==> src/rtl/ntt_job_sequencer.sv <==
// Job controller for the NTT/INTT engine: streams 256 coefficients into the engine RAM, runs it,
// and drains 128 packed result words from the engine FIFO through a 2-entry skid buffer.
module ntt_job_sequencer #(
  parameter int TIMEOUT = 4096,
  parameter int NWORDS  = 128
) (
  input  logic        clk,
  input  logic        rst,
  input  logic        go,
  input  logic        go_mode,
  input  logic        in_valid,
  output logic        in_ready,
  input  logic [31:0] in_data,
  output logic        out_valid,
  input  logic        out_ready,
  output logic [31:0] out_data,
  output logic        busy,
  output logic        job_done,
  output logic        err,
  output logic        ntt_rst,
  output logic        ntt_start,
  output logic        ntt_mode,
  output logic        ntt_we,
  output logic [7:0]  ntt_addr_a,
  output logic [7:0]  ntt_addr_b,
  output logic [15:0] ntt_data_a,
  output logic [15:0] ntt_data_b,
  input  logic        ntt_done,
  output logic        fifo_rd_req,
  input  logic [31:0] fifo_rd_dat,
  input  logic        fifo_rd_empty,
  output logic [2:0]  dbg_state
);

  // Handshakes: a word moves on a rising clk edge where valid && ready are both high; valid
  // never depends on ready, and once out_valid is raised out_data holds until that transfer.

  typedef enum logic [2:0] {
    S_IDLE  = 3'd0,
    S_LOAD  = 3'd1,
    S_LWAIT = 3'd2,
    S_RUN   = 3'd3,
    S_DRAIN = 3'd4,
    S_FIN   = 3'd5
  } state_t;

  localparam int              TW       = $clog2(TIMEOUT + 1);
  localparam logic [6:0]      K_LAST   = 7'(NWORDS - 1);
  localparam logic [7:0]      N_WORDS8 = 8'(NWORDS);
  localparam logic [TW-1:0]   T_LAST   = TW'(TIMEOUT - 1);

  state_t        state;
  logic [6:0]    k;
  logic [TW-1:0] tcnt;
  logic [7:0]    issued;
  logic [7:0]    delivered;
  logic [1:0]    occ;
  logic          pend;
  logic [31:0]   buf0;
  logic [31:0]   buf1;
  logic          pop;
  logic          accept;
  logic          go_acc;
  logic [2:0]    room_use;

  assign go_acc    = (state == S_IDLE) && go;
  assign accept    = (state == S_LOAD) && in_valid && in_ready;
  assign out_valid = (occ != 2'd0);
  assign out_data  = buf0;
  assign pop       = out_valid && out_ready;
  assign dbg_state = state;

  // Slots the buffer will hold after this cycle if a read is issued now.
  assign room_use    = {1'b0, occ} + {2'b00, pend} - {2'b00, pop};
  assign fifo_rd_req = (state == S_DRAIN) && !fifo_rd_empty && (room_use < 3'd2) &&
                       (issued < N_WORDS8);

  always_ff @(posedge clk or negedge rst) begin
    if (!rst) begin
      state      <= S_IDLE;
      in_ready   <= 1'b0;
      busy       <= 1'b0;
      job_done   <= 1'b0;
      err        <= 1'b0;
      ntt_rst    <= 1'b1;
      ntt_start  <= 1'b1;
      ntt_mode   <= 1'b0;
      ntt_we     <= 1'b0;
      ntt_addr_a <= 8'd0;
      ntt_addr_b <= 8'd0;
      ntt_data_a <= 16'd0;
      ntt_data_b <= 16'd0;
      k          <= 7'd0;
      tcnt       <= '0;
    end else begin
      ntt_we   <= 1'b0;
      job_done <= 1'b0;
      case (state)
        S_IDLE: begin
          if (go) begin
            state     <= S_LOAD;
            in_ready  <= 1'b1;
            busy      <= 1'b1;
            err       <= 1'b0;
            ntt_mode  <= go_mode;
            ntt_rst   <= 1'b1;
            ntt_start <= 1'b1;
            k         <= 7'd0;
          end
        end
        S_LOAD: begin
          if (accept) begin
            ntt_we     <= 1'b1;
            ntt_addr_a <= {k, 1'b0};
            ntt_addr_b <= {k, 1'b1};
            ntt_data_a <= in_data[31:16];
            ntt_data_b <= in_data[15:0];
            k          <= k + 7'd1;
            if (k == K_LAST) begin
              state    <= S_LWAIT;
              in_ready <= 1'b0;
              ntt_rst  <= 1'b0;
            end
          end
        end
        S_LWAIT: begin
          state     <= S_RUN;
          ntt_start <= 1'b0;
          tcnt      <= '0;
        end
        S_RUN: begin
          if (ntt_done) begin
            state <= S_DRAIN;
          end else if (tcnt == T_LAST) begin
            state     <= S_IDLE;
            err       <= 1'b1;
            busy      <= 1'b0;
            ntt_rst   <= 1'b1;
            ntt_start <= 1'b1;
          end else begin
            tcnt <= tcnt + TW'(1);
          end
        end
        S_DRAIN: begin
          if (pop && (delivered == N_WORDS8 - 8'd1)) begin
            state     <= S_FIN;
            job_done  <= 1'b1;
            ntt_rst   <= 1'b1;
            ntt_start <= 1'b1;
          end
        end
        S_FIN: begin
          state <= S_IDLE;
          busy  <= 1'b0;
        end
        default: state <= S_IDLE;
      endcase
    end
  end

  // Skid buffer: a read issued in cycle n returns data in n+1, which lands in the buffer at n+2.
  always_ff @(posedge clk or negedge rst) begin
    if (!rst) begin
      pend      <= 1'b0;
      occ       <= 2'd0;
      buf0      <= 32'd0;
      buf1      <= 32'd0;
      issued    <= 8'd0;
      delivered <= 8'd0;
    end else begin
      pend <= fifo_rd_req;
      if (go_acc) begin
        issued    <= 8'd0;
        delivered <= 8'd0;
      end else begin
        if (fifo_rd_req) issued <= issued + 8'd1;
        if (pop) delivered <= delivered + 8'd1;
      end
      case ({pend, pop})
        2'b10: begin
          if (occ == 2'd0) buf0 <= fifo_rd_dat;
          else buf1 <= fifo_rd_dat;
          occ <= occ + 2'd1;
        end
        2'b01: begin
          buf0 <= buf1;
          occ  <= occ - 2'd1;
        end
        2'b11: begin
          if (occ == 2'd1) begin
            buf0 <= fifo_rd_dat;
          end else begin
            buf0 <= buf1;
            buf1 <= fifo_rd_dat;
          end
        end
        default: ;
      endcase
    end
  end

endmodule

==> config.mk <==
export PLATFORM = ihp-sg13g2
export DESIGN_NAME = ntt_job_sequencer
export DESIGN_NICKNAME = d
export VERILOG_FILES = /design/src/rtl/ntt_job_sequencer.sv
export SDC_FILE = /design/constraint.sdc
export NUM_CORES = 1
export LEC_CHECK = 0
export BUFFER_PORTS_ARGS = -buffer_cell sg13g2_buf_2
export CORE_MARGIN = 20
export CORE_UTILIZATION = 54
export CTS_CLUSTER_SIZE = 6
export DETAILED_ROUTE_END_ITERATION = 12
export GPL_TIMING_DRIVEN = 1
export PLACE_DENSITY_LB_ADDON = 0.12
export REMOVE_ABC_BUFFERS = 1
export SYNTH_ARGS = -nofsm -noshare
export SYNTH_HDL_FRONTEND = slang
export SYNTH_SLANG_ARGS = --single-unit
==> constraint.sdc <==
create_clock -name clk -period 1.22 [get_ports clk]
set_input_delay 0.183 -clock clk [delete_from_list [all_inputs] [get_ports clk]]
set_output_delay 0.183 -clock clk [all_outputs]
set_load 0.005 [all_outputs]
After elaboration in Yosys (flattened, before gate mapping)
Cells that the tools add are included.
{"block": "classes", "n_eq_ne": 23, "n_reduce_logical": 35, "order_cmp": 2, "muxes": 42, "addsub": 8, "div_mod_pow": 0, "n_bitwise": 0, "mul": 0, "shifts": 0}
{"op": "$mux W32", "n": 4}
{"op": "$pmux W32 S3", "n": 1}
{"op": "$pmux W32 S2", "n": 1}
{"op": "$mux W8", "n": 4}
{"op": "$mux W13", "n": 2}
{"op": "$pmux W13 S2", "n": 1}
{"op": "$mux W3", "n": 6}
{"op": "$add A8 B1 Y8 const B", "n": 2}
{"op": "$ne A2 B2 Y1 const B", "n": 8}
{"op": "$reduce_bool A2 Y1", "n": 8}
{"op": "$pmux W3 S5", "n": 1}
{"op": "$mux W7", "n": 2}
{"op": "$pmux W7 S2", "n": 1}
{"op": "$add A13 B1 Y13 const B", "n": 1}
{"op": "$eq A13 B12 Y1 const B", "n": 1}
{"op": "$mux W1", "n": 13}
{"op": "$reduce_and A4 Y1", "n": 3}
{"op": "$reduce_and A5 Y1", "n": 2}
{"op": "$reduce_and A3 Y1", "n": 3}
{"op": "$eq A8 B7 Y1 const B", "n": 1}
{"op": "$logic_and A1 B1 Y1", "n": 8}
{"op": "$lt A8 B8 Y1 const B", "n": 1}
{"op": "$pmux W1 S4", "n": 2}
{"op": "$reduce_bool A4 Y1", "n": 2}
{"op": "other kinds (23)", "n": 32}
{"block": "totals", "latch_bits": 0, "ram_bits": 0, "wordCells": 131, "mem_bits_ro": 0, "regBits": 161, "memories": 0}

Logic depth before layout (Yosys ltp)
Gate-level depths: netlist (run 1).
{"block": "logic_depth", "ltp_word": 8, "depth_mapped": 9, "depth_no_buf": 5}

Least setup slack after synthesis (run 1)
Ideal clock, no wire load.
{"block": "synth_timing", "kind": "register to register", "from": "register tcnt[0]", "to": "register tcnt[6]", "t_arrival_ns": 0.973, "stages_incl_launch_ff": 7, "period_less_slack_ns": 1.111, "path_slack_ns": 0.109, "path_buffers": 1, "path_cell_list": "dfrbpq_1 -> buf_8 -> nand4_1 -> nor3_2 -> nor2b_2 -> nand3_1 -> a221oi_1"}
{"block": "synth_between", "elab_chain_cells": 4, "elab_cells_between_ends": 7, "classes_between": "add/sub: 1; eq/ne: 2; mux: 3; reduce/logical: 1"}
{"item": "from (decl)", "line_no": "54", "text": "logic [TW-1:0] tcnt;"}
{"item": "from (signal assigned)", "line_no": "141", "text": "tcnt <= tcnt + TW'(1);"}
{"item": "$add A13 B1 Y13", "line_no": "141"}
{"item": "$mux W13", "line_no": "134", "text": "end else if (tcnt == T_LAST) begin"}
{"item": "$mux W13", "line_no": "132", "text": "if (ntt_done) begin"}
{"item": "$pmux W13 S2", "line_no": "98", "text": "case (state)"}
Parallel ways exist; a longest one is shown, timed or not. The select of a mux whose other input is x is not followed.
A chain may end at the register's enable or synchronous reset.

Worst setup path in the final report (run 1)
{"block": "layout_timing", "from": "register state[1], in the netlist dbg_state[1]", "to": "output port fifo_rd_req"}
{"block": "layout_between", "elab_chain_cells": 4}
{"item": "from (decl)", "line_no": "52", "text": "state_t state;"}
{"item": "from (signal assigned)", "line_no": "80", "text": "state <= S_IDLE;"}
{"item": "from (signal assigned)", "line_no": "101", "text": "state <= S_LOAD;"}
{"item": "from (signal assigned)", "line_no": "120", "text": "state <= S_LWAIT;"}
{"item": "$eq A3 B3 Y1", "line_no": "75", "text": "assign fifo_rd_req = (state == S_DRAIN) && !fifo_rd_empty && (room_use < 3'd2) &&"}
{"item": "$logic_and A1 B1 Y1 (3 in a row)", "line_no": "75"}
{"item": "to (decl)", "line_no": "29", "text": "output logic fifo_rd_req,"}
No other way between the ends.

==> impl_metrics.tcl, run 1 <==
set metrics [dict create \
    status "finished, violations left" \
    violations "fanout limit, setup timing" \
    fin_ws_ns -0.04869 \
    grt_max_degree 17 \
    p_leak_nw 496.9 \
    worst_pin_slew_ns 0.2357 \
    wl_metal4_um 492 \
    wl_metal2_um 15040 \
    power.density_mw_per_mm2 1115 \
    fin_crit_sh_pct 104.0 \
    gp_congestion 0.5663 \
    antenna_cells 0 \
    area_growth_pct 34.84 \
    placed_cells 839 \
    synth_comb_area_leader "simple AND/OR/NAND/NOR gates" \
    io_buffers 163 \
    synth_xor_area_share_pct 2.011 \
    synth.avg_cell_area_um2 19.60 \
    postPlaceCellArea_mm2 0.01416 \
    yosys_warnings 1 \
    drv_fanout 1 \
    globalRoute.totalOverflow 0 \
    die_area_mm2 0.03638 \
    setup_viol_count_final 5 \
    wirelength_um 26770 \
    cts_buffers 49 \
    synthCells 626 \
    ir_drop_mv 10.10 \
    max_freq_mhz 788.2 \
    fin_skew_ns 0.008347 \
    holdCritPathClass "input port to flop" \
    synth_compound_area_share_pct 10.70 \
    die_w_um 190.7 \
    max-slew-margin-rel_pct 90.60 \
    cts_max_level 5 \
    hold_violations 0 \
    yosys.area_share.simple_pct 13.28 \
    antenna_found_initial 0 \
    avgViaCountPerCell 5.993 \
    fin_area_mm2 0.01654 \
    drv_slew 0 \
    vias 5681 \
    synth_flop_cell "dfrbpq_1" \
    drcViolationCount 0 \
    startpoint_type "flop" \
    place_hpwl_um 18770 \
    start_util_pct 55.39 \
    dr_wl_metal3_um 11210 \
    muxShareOfSynthArea_pct 7.572 \
    dieHeight_um 190.7 \
    critPathSlowestCell "dfrbpq_2" \
    root_buffer "buf_8" \
    grt_use_total_pct 9.703 \
    rsz0062_at_grt "true" \
    critical_path_peak_fanout 2 \
    cts_sinks 154 \
    ios 165 \
    crit_path_end_kind "output pin" \
    final_nets 1016 \
    cp_data_required_time_ns 1.04 \
    num_rows 39 \
    crit_family "simple AND/OR/NAND/NOR gates" \
    crit_type "flop to output pin" \
    drive_above_1_share_pct 28.06 \
    insertion_delay_ns 0.37 \
    worstPathArrival_ns 1.09 \
    ys_seq_elements 154 \
    ys_seq_area_share_pct 61.50 \
    stdcell_count 948 \
    ant_nets 0 \
    maxCapViolations 0 \
    min_period_ns 1.269 \
    clk_path_buf_depth 3 \
    grt_first_pass_wirelength_um 40820 \
    drtPass1Iterations 4 \
    first_global_vias 5888 \
    core_mm2 0.02215 \
    first_iter_violations 292 \
    rrSetupSlack_ns -0.03 \
    path_buf_inv 2 \
    cts_tree "built" \
    cts.clk_slew.worst_paths_ns 0.02 \
    path_cells "nand2b_2 > nor4_2 > nand3_1 > inv_1 > buf_2" \
    taps 0 \
    slowest_delay_ns 0.18 \
    wire_per_inst_um 28.24 \
    ys_types 35 \
    netlist_area_mm2 0.01227 \
]
sequential cells by signal, indices dropped and copies added, names as in the netlist, 2 cells and up:
name and flops:
ntt_data_a 16, out_data 32, occ 2, ntt_addr_b 8, delivered 8, issued 8
buf1 32, ntt_data_b 16, dbg_state 3, tcnt 13, k 7
routing by layer:
metal   global-route usage, %  vias up  part of all wire, %
Metal5                      0        -                 0.10
Metal4                      0        4                  1.8
Metal3                  14.57      122                   42
Metal2                  25.50     2648                   56
Metal1                      -     2907                    -
Yosys cell counts (2+ instances only):
cell | instances | area [um^2]
a22oi_1 | 26 | 282.1
nor3_2 | 2 | 32.66
nor2_1 | 37 | 268.5
dfrbpq_1 | 154 | 7544
nand3_1 | 18 | 163.3
and4_1 | 3 | 43.55
xor2_1 | 11 | 159.7
o21ai_1 | 76 | 689.5
or3_1 | 3 | 38.10
a21oi_1 | 29 | 263.1
nand4_1 | 10 | 108.9
nor3_1 | 8 | 72.58
nand3b_1 | 7 | 88.91
buf_8 | 2 | 47.17
buf_2 | 10 | 90.72
or2_1 | 4 | 36.29
xnor2_1 | 6 | 87.09
and2_1 | 8 | 72.58
nor4_1 | 3 | 32.66
nor2b_1 | 19 | 172.4
and3_1 | 3 | 38.10
buf_1 | 33 | 239.5
a21o_1 | 5 | 63.50
inv_1 | 38 | 206.8
nand2_1 | 46 | 333.8
mux2_2 | 2 | 39.92
nand2b_1 | 7 | 63.50
mux2_1 | 49 | 889.1
area by class of cell:
type	instances	area (um^2)
Timing Repair Buffer	313	3084
Fill cell	892	5605
Tie cell	1	7.258
Clock inverter	6	32.66
Inverter	38	206.8
Clock buffer	49	1504
Multi-Input combinational cell	387	4159
Sequential cell	154	7550
report_power, final:
part | internal (W) | switching, W
Sequential | 0.00880 | 0.000581
Clock | 0.00390 | 0.00171
Combinational | 0.00188 | 0.00158
Total | 0.0146 | 0.00387
through the flow:
step	hold slack (ns)	util (%)	power, W	TNS, ns	worst slack, ns
2_1_floorplan	0.2545	-	0.01094	-139.00	-1.884
3_3_place_gp	0.2645	63.94	0.01248	0	0.08754
3_5_place_dp	0.2714	63.94	0.01263	0	0.0002205
4_1_cts	0.0005992	74.15	0.01834	-0.1963	-0.1122
5_1_grt	0.001001	74.69	0.01915	-1.218	-0.1444
6_report	0.01338	74.69	0.01844	-0.1533	-0.04869
placed cells by master (no fill, tap or decap), drive strengths merged, types with 3 or more instances in the layout:
cell type,n
nor3,10
mux2,51
dlygate4sd3,42
nand2b,8
nand3,18
and2,8
o21ai,76
xnor2,6
and4,3
inv,44
nor2,37
dfrbpq,154
nand4,10
and3,3
nand3b,7
xor2,11
buf,320
a21oi,29
nor4,4
nor2b,20
or3,3
a21o,5
nand2,46
a22oi,26
or2,4
cell families after synthesis:
kind of cell,Yosys count
AOI/OAI and AO/OA,137
xor gates and xnor gates,17
buffers and inverters,84
DFF,154
muxes,51
other,1
and+or+nand+nor,182
path summary, 6_finish.rpt:
check / startpoint / cells past startpoint / endpoint
max: dbg_state[1]$_DFFE_PN0P_ / 5 / fifo_rd_req
min: fifo_rd_dat[0] / 3 / buf1[0]$_DFFE_PN0P_
max reg2reg: dbg_state[1]$_DFFE_PN0P_ / 8 / tcnt[10]$_DFFE_PN0P_
min reg2reg: tcnt[12]$_DFFE_PN0P_ / 1 / tcnt[12]$_DFFE_PN0P_
max in group asynchronous: rst / 3 / ntt_data_b[0]$_DFFE_PN0P_
min in group asynchronous: rst / 2 / ntt_data_a[12]$_DFFE_PN0P_
worst reg2reg max path, stage delays in order, from the launching register on:
cell,delay [ns]
dfrbpq_2,0.19
buf_1,0.14
buf_4,0.16
nand2b_1,0.10
nor2_2,0.14
buf_1,0.10
nand3_1,0.10
o21ai_1,0.12
a22oi_1,0.08
what timing repair did:
action | in CTS | in global routing
pin swaps | 2 | 9
hold endpoints to repair | 46 | 0
hold buffers | 42 | 0
setup endpoints to repair | 4 | 103
setup buffers | 4 | 8
gates resized for setup | 5 | 15
(Power assumes the default switching activity.)
==> inputs of run 2 (changes only) <==
--- a/config.mk
+++ b/config.mk
@@ -15,2 +15,3 @@
 export REMOVE_ABC_BUFFERS = 1
+export SETUP_SLACK_MARGIN = 0.05
 export SYNTH_ARGS = -nofsm -noshare
==> constraint.sdc (replaced) <==
create_clock -name clk -period 1.22 [get_ports clk]
set_input_delay 0.366 -clock clk [delete_from_list [all_inputs] [get_ports clk]]
set_output_delay 0.366 -clock clk [all_outputs]
set_load 0.005 [all_outputs]
==> impl_metrics.tcl, run 2 (same netlist as run 1, synthesis figures left out) <==
set metrics [dict create \
    grt_max_degree 17 \
    path_cells "nand2b_2 > nor4_2 > nand3_1 > inv_1 > buf_2" \
    power.density_mw_per_mm2 1123 \
    status "finished, violations left" \
    max_freq_mhz 695.0 \
    slowest_delay_ns 0.18 \
    postPlaceCellArea_mm2 0.01463 \
    cp_data_required_time_ns 0.85 \
    rrSetupSlack_ns 0.04 \
    insertion_delay_ns 0.38 \
    first_global_vias 5822 \
    antenna_cells 0 \
    clk_path_buf_depth 3 \
    ant_nets 0 \
    r2r-start "dbg_state[0]$_DFFE_PN0P_" \
    die_area_mm2 0.03638 \
    hold_violations 0 \
    worst_pin_slew_ns 0.2259 \
    seqPwrFrac_pct 50.3 \
    root_buffer "buf_8" \
    io_buffers 163 \
    wirelength_um 25190 \
    globalRoute.totalOverflow 0 \
    final_cell_mix "buf_2 (186), dfrbpq_1 (148), buf_1 (80)" \
    drive_above_1_share_pct 31.84 \
    avgViaCountPerCell 5.853 \
    startpoint_type "flop" \
    crit_path_end_kind "output pin" \
    holdCritPathClass "input port to flop" \
    holdPathEnd "ntt_data_b[7]$_DFFE_PN0P_" \
    grt_first_pass_wirelength_um 38770 \
    drcViolationCount 0 \
    setup_viol_count_final 2 \
    ir_drop_mv 28.10 \
    drv_slew 0 \
    dieHeight_um 190.7 \
    hold_depth 2 \
    power.switching_fraction_pct 20.51 \
    start_util_pct 55.39 \
    internal_power_w 0.01477 \
    rr_worst_depth 8 \
    maxCapViolations 0 \
    p_leak_nw 491.8 \
    rsz0062_at_grt "true" \
    cts_buffers 49 \
    fin_ws_ns -0.2188 \
    pwr-share-clk_pct 30.0 \
    area_growth_pct 34.84 \
    taps 0 \
    critPathSlowestCell "dfrbpq_2" \
    num_rows 39 \
    first_iter_violations 240 \
    core_mm2 0.02215 \
    max-slew-margin-rel_pct 90.99 \
    gp_congestion 0.5640 \
    final_nets 1004 \
    fin_crit_sh_pct 117.9 \
    violations "fanout limit, setup timing" \
    fin_skew_ns 0.02386 \
    crit_type "flop to output pin" \
    die_w_um 190.7 \
    power_frac_comb_pct 19.7 \
    p_total_w 0.01858 \
    place_hpwl_um 18820 \
    fin_area_mm2 0.01654 \
    cts_max_level 5 \
    p_sw_w 0.003809 \
    drtPass1Iterations 4 \
    layout_commonest_cell "buf_2" \
    ios 165 \
    holdWs_ns 0.1723 \
    critical_path_peak_fanout 2 \
    r2r_end "tcnt[3]$_DFFE_PN0P_" \
    cts_sinks 154 \
    cts_tree "built" \
    crit_family "simple AND/OR/NAND/NOR gates" \
    antenna_found_initial 0 \
    drv_fanout 1 \
    post-route-util_pct 74.69 \
    cts.clk_slew.worst_paths_ns 0.03 \
    wire_per_inst_um 26.91 \
    path_buf_inv 2 \
    worstHoldStart "in_data[7]" \
    grt_use_total_pct 9.166 \
    min_period_ns 1.439 \
    worstPathArrival_ns 1.07 \
    vias 5478 \
]
==> run 2: metrics by stage <==
| step | worst slack [ns] | instances | setup TNS, ns |
|---|---|---|---|
| after floorplan | -1.884 | 580 | -146.01 |
| after global placement | -0.01278 | 858 | -0.02510 |
| after detailed placement | -0.1904 | 861 | -2.437 |
| after CTS | -0.2628 | 919 | -0.3067 |
| after global routing | -0.2932 | 936 | -0.4199 |
| final | -0.2188 | 936 | -0.2594 |
==> run 2: power by group through the flow <==
| stage | logic (W) | clock network (W) | registers (W) |
|---|---|---|---|
| after floorplan | 0.00161 | 0 | 0.00933 |
| after global placement | 0.00329 | 0 | 0.00935 |
| after detailed placement | 0.00337 | 0 | 0.00938 |
| after CTS | 0.00357 | 0.00563 | 0.00935 |
| after global routing | 0.00400 | 0.00588 | 0.00944 |
| final | 0.00366 | 0.00558 | 0.00933 |
==> run 2: layer usage <==
metal | global-route usage (%) | routed length [um] | vias to the layer above
Metal5 | 0 | 0 | -
Metal3 | 14.24 | 10830 | 63
Metal1 | - | - | 2891
Metal4 | 0 | 306 | 0
Metal2 | 23.48 | 14060 | 2524
==> run 2: how the worst max path moves through the flow <==
stage	slack, ns	end	cells after the start	from
finish	-0.22	fifo_rd_req	5	dbg_state[1]$_DFFE_PN0P_
detailed placement	-0.19	out_data[12]$_DFFE_PN0P_	9	out_ready
global placement	-0.01	fifo_rd_req	6	out_ready
global route	-0.29	fifo_rd_req	5	dbg_state[1]$_DFFE_PN0P_
floorplan	-1.88	k[1]$_DFFE_PN0P_	5	dbg_state[0]$_DFFE_PN0P_
CTS	-0.26	fifo_rd_req	5	dbg_state[1]$_DFFE_PN0P_
==> run 2: repair_timing <==
item                       CTS  global route
setup buffers                3            17
gates resized for setup     17            22
gates cloned                 0             0
setup endpoints to repair   48            34
pin swaps                    2            23
hold buffers                 0             0
==> run 2: cell type report <==
| cell class | count | area (um^2) |
|---|---|---|
| tie | 1 | 7.258 |
| clock buffer | 49 | 1504 |
| timing repair buffer | 301 | 3025 |
| fill | 931 | 5605 |
| sequential | 154 | 7555 |
| clock inverter | 6 | 32.66 |
| inverter | 38 | 208.7 |
| multi-input combinational | 387 | 4211 |
==> inputs of run 3 (changes only) <==
MAX_ROUTING_LAYER = Metal4   (was not set)
==> impl_metrics.tcl, run 3 (same netlist as run 1, synthesis figures left out) <==
set metrics [dict create \
    maxCapViolations 0 \
    core_mm2 0.02215 \
    area_growth_pct 35.55 \
    multi_input_area_mm2 0.004208 \
    cts_tree "built" \
    taps 0 \
    hold_violations 0 \
    min_period_ns 1.445 \
    grt_max_degree 17 \
    power.density_mw_per_mm2 1122 \
    wirelength_um 25340 \
    fin_ws_ns -0.2248 \
    ios 165 \
    antenna_found_initial 0 \
    startpoint_type "flop" \
    first_iter_violations 220 \
    fin_crit_sh_pct 118.4 \
    pre_cts_ws_ns -0.1904 \
    cts.clk_slew.worst_paths_ns 0.02 \
    grt_use_metal2_pct 23.71 \
    cts_buffers 49 \
    io_buffers 163 \
    post-route-util_pct 75.09 \
    final_nets 1011 \
    fin_skew_ns 0.007538 \
    die_w_um 190.7 \
    gp_congestion 0.7038 \
    cts_max_level 5 \
    start_util_pct 55.39 \
    slowest_delay_ns 0.18 \
    use_metal4_pct 0 \
    setup_viol_count_final 3 \
    die_area_mm2 0.03638 \
    r2r-start "dbg_state[1]$_DFFE_PN0P_" \
    max_freq_mhz 692.1 \
    final_cell_mix "buf_2 (186), dfrbpq_1 (149), buf_1 (85)" \
    worstHoldStart "in_data[7]" \
    pwr-share-clk_pct 29.9 \
    antenna_cells 0 \
    max-slew-margin-rel_pct 90.94 \
    insertion_delay_ns 0.37 \
    drv_fanout 1 \
    grt_busiest_layer "Metal2" \
    status "finished, violations left" \
    cp_data_required_time_ns 0.85 \
    worstPathArrival_ns 1.08 \
    grt_use_total_pct 12.76 \
    p_leak_nw 489.4 \
    clk_path_buf_depth 3 \
    place_hpwl_um 18820 \
    layout_commonest_cell "buf_2" \
    cts_sinks 154 \
    power.switching_fraction_pct 20.52 \
    final.setup.tns_ns -0.2689 \
    holdWs_ns 0.1847 \
    avgViaCountPerCell 5.880 \
    path_cells "nand2b_2 > nor4_2 > nand3_1 > inv_1 > buf_2" \
    holdCritPathClass "input port to flop" \
    worst_pin_slew_ns 0.2272 \
    drcViolationCount 0 \
    num_rows 39 \
    grt_first_pass_wirelength_um 38900 \
    first_global_vias 5836 \
    internal_power_w 0.01483 \
    drv_slew 0 \
    ir_drop_mv 33.97 \
    wire_per_inst_um 26.87 \
    cp-startpoint "dbg_state[1]$_DFFE_PN0P_" \
    regArea_mm2 0.007553 \
    drtPass1Iterations 4 \
    root_buffer "buf_8" \
    critical_path_peak_fanout 2 \
    critPathSlowestCell "dfrbpq_2" \
    violations "fanout limit, setup timing" \
    hold_buffers 0 \
    fillers 923 \
    dieHeight_um 190.7 \
    crit_path_end_kind "output pin" \
    vias 5545 \
    rsz0062_at_grt "true" \
    globalRoute.totalOverflow 0 \
    crit_type "flop to output pin" \
    drive_above_1_share_pct 31.60 \
    ant_nets 0 \
    metal3_usage_pct 14.14 \
    p_sw_w 0.003828 \
    power_frac_comb_pct 20.1 \
    seqPwrFrac_pct 50.1 \
]
[run 3: cell count changes in the layout (fill, tap and decap cells not counted), sizes merged]
cell and change:
buf +7
[run 3: path summary, 6_finish.rpt]
path,to,slack [ns],cells past startpoint
setup / recovery,fifo_rd_req,-0.22,5
hold / removal,ntt_data_b[7]$_DFFE_PN0P_,0.18,2
setup reg to reg,tcnt[3]$_DFFE_PN0P_,0.03,9
hold reg to reg,tcnt[12]$_DFFE_PN0P_,0.28,1
max in group asynchronous,k[5]$_DFFE_PN0P_,0.36,5
min in group asynchronous,buf1[8]$_DFFE_PN0P_,0.28,1
[run 3: stage by stage]
| step | cells | power, W | instance area, um^2 |
|---|---|---|---|
| after floorplan | 580 | 0.01094 | 11880 |
| after global placement | 858 | 0.01264 | 14610 |
| after detailed placement | 861 | 0.01276 | 14630 |
| after CTS | 919 | 0.01855 | 16310 |
| after global routing | 943 | 0.01940 | 16630 |
| final | 943 | 0.01865 | 16630 |
[run 3: worst max-delay path: cells and delay by family (launching register included)]
family / cells / cell delay (ns)
AND/OR/NAND/NOR: 3 / 0.40
flip-flops: 1 / 0.18
buffers and inverters: 2 / 0.14
[run 3: final cells by class]
cell class                 instances  share of cell area [%]
timing repair buffer             308                   18.74
inverter                          38                   1.255
tie                                1                 0.04364
multi-input combinational        387                   25.30
clock buffer                      49                   9.044
sequential                       154                   45.42
clock inverter                     6                  0.1964
[run 3: routing by layer]
metal   routed length [um]  vias to the layer above  part of all wire (%)
Metal2               14210                     2564                    56
Metal4                 351                        0                   1.4
Metal5                   0                        -                     0
Metal1                   -                     2907                     -
Metal3               10780                       74                    43
[run 3: repair_timing]
action / 4_1_cts / 5_1_grt
setup buffers: 3 / 24
endpoints found under the setup margin: 48 / 60
resized for setup: 17 / 25
pin swaps: 2 / 21
[run 3: power by group through the flow]
stage / clock [W] / combinational (W) / sequential, W
floorplan: 0 / 0.00161 / 0.00933
global placement: 0 / 0.00329 / 0.00935
global route: 0.00588 / 0.00408 / 0.00944
finish: 0.00557 / 0.00374 / 0.00934
CTS: 0.00563 / 0.00357 / 0.00935
detailed placement: 0 / 0.00337 / 0.00938
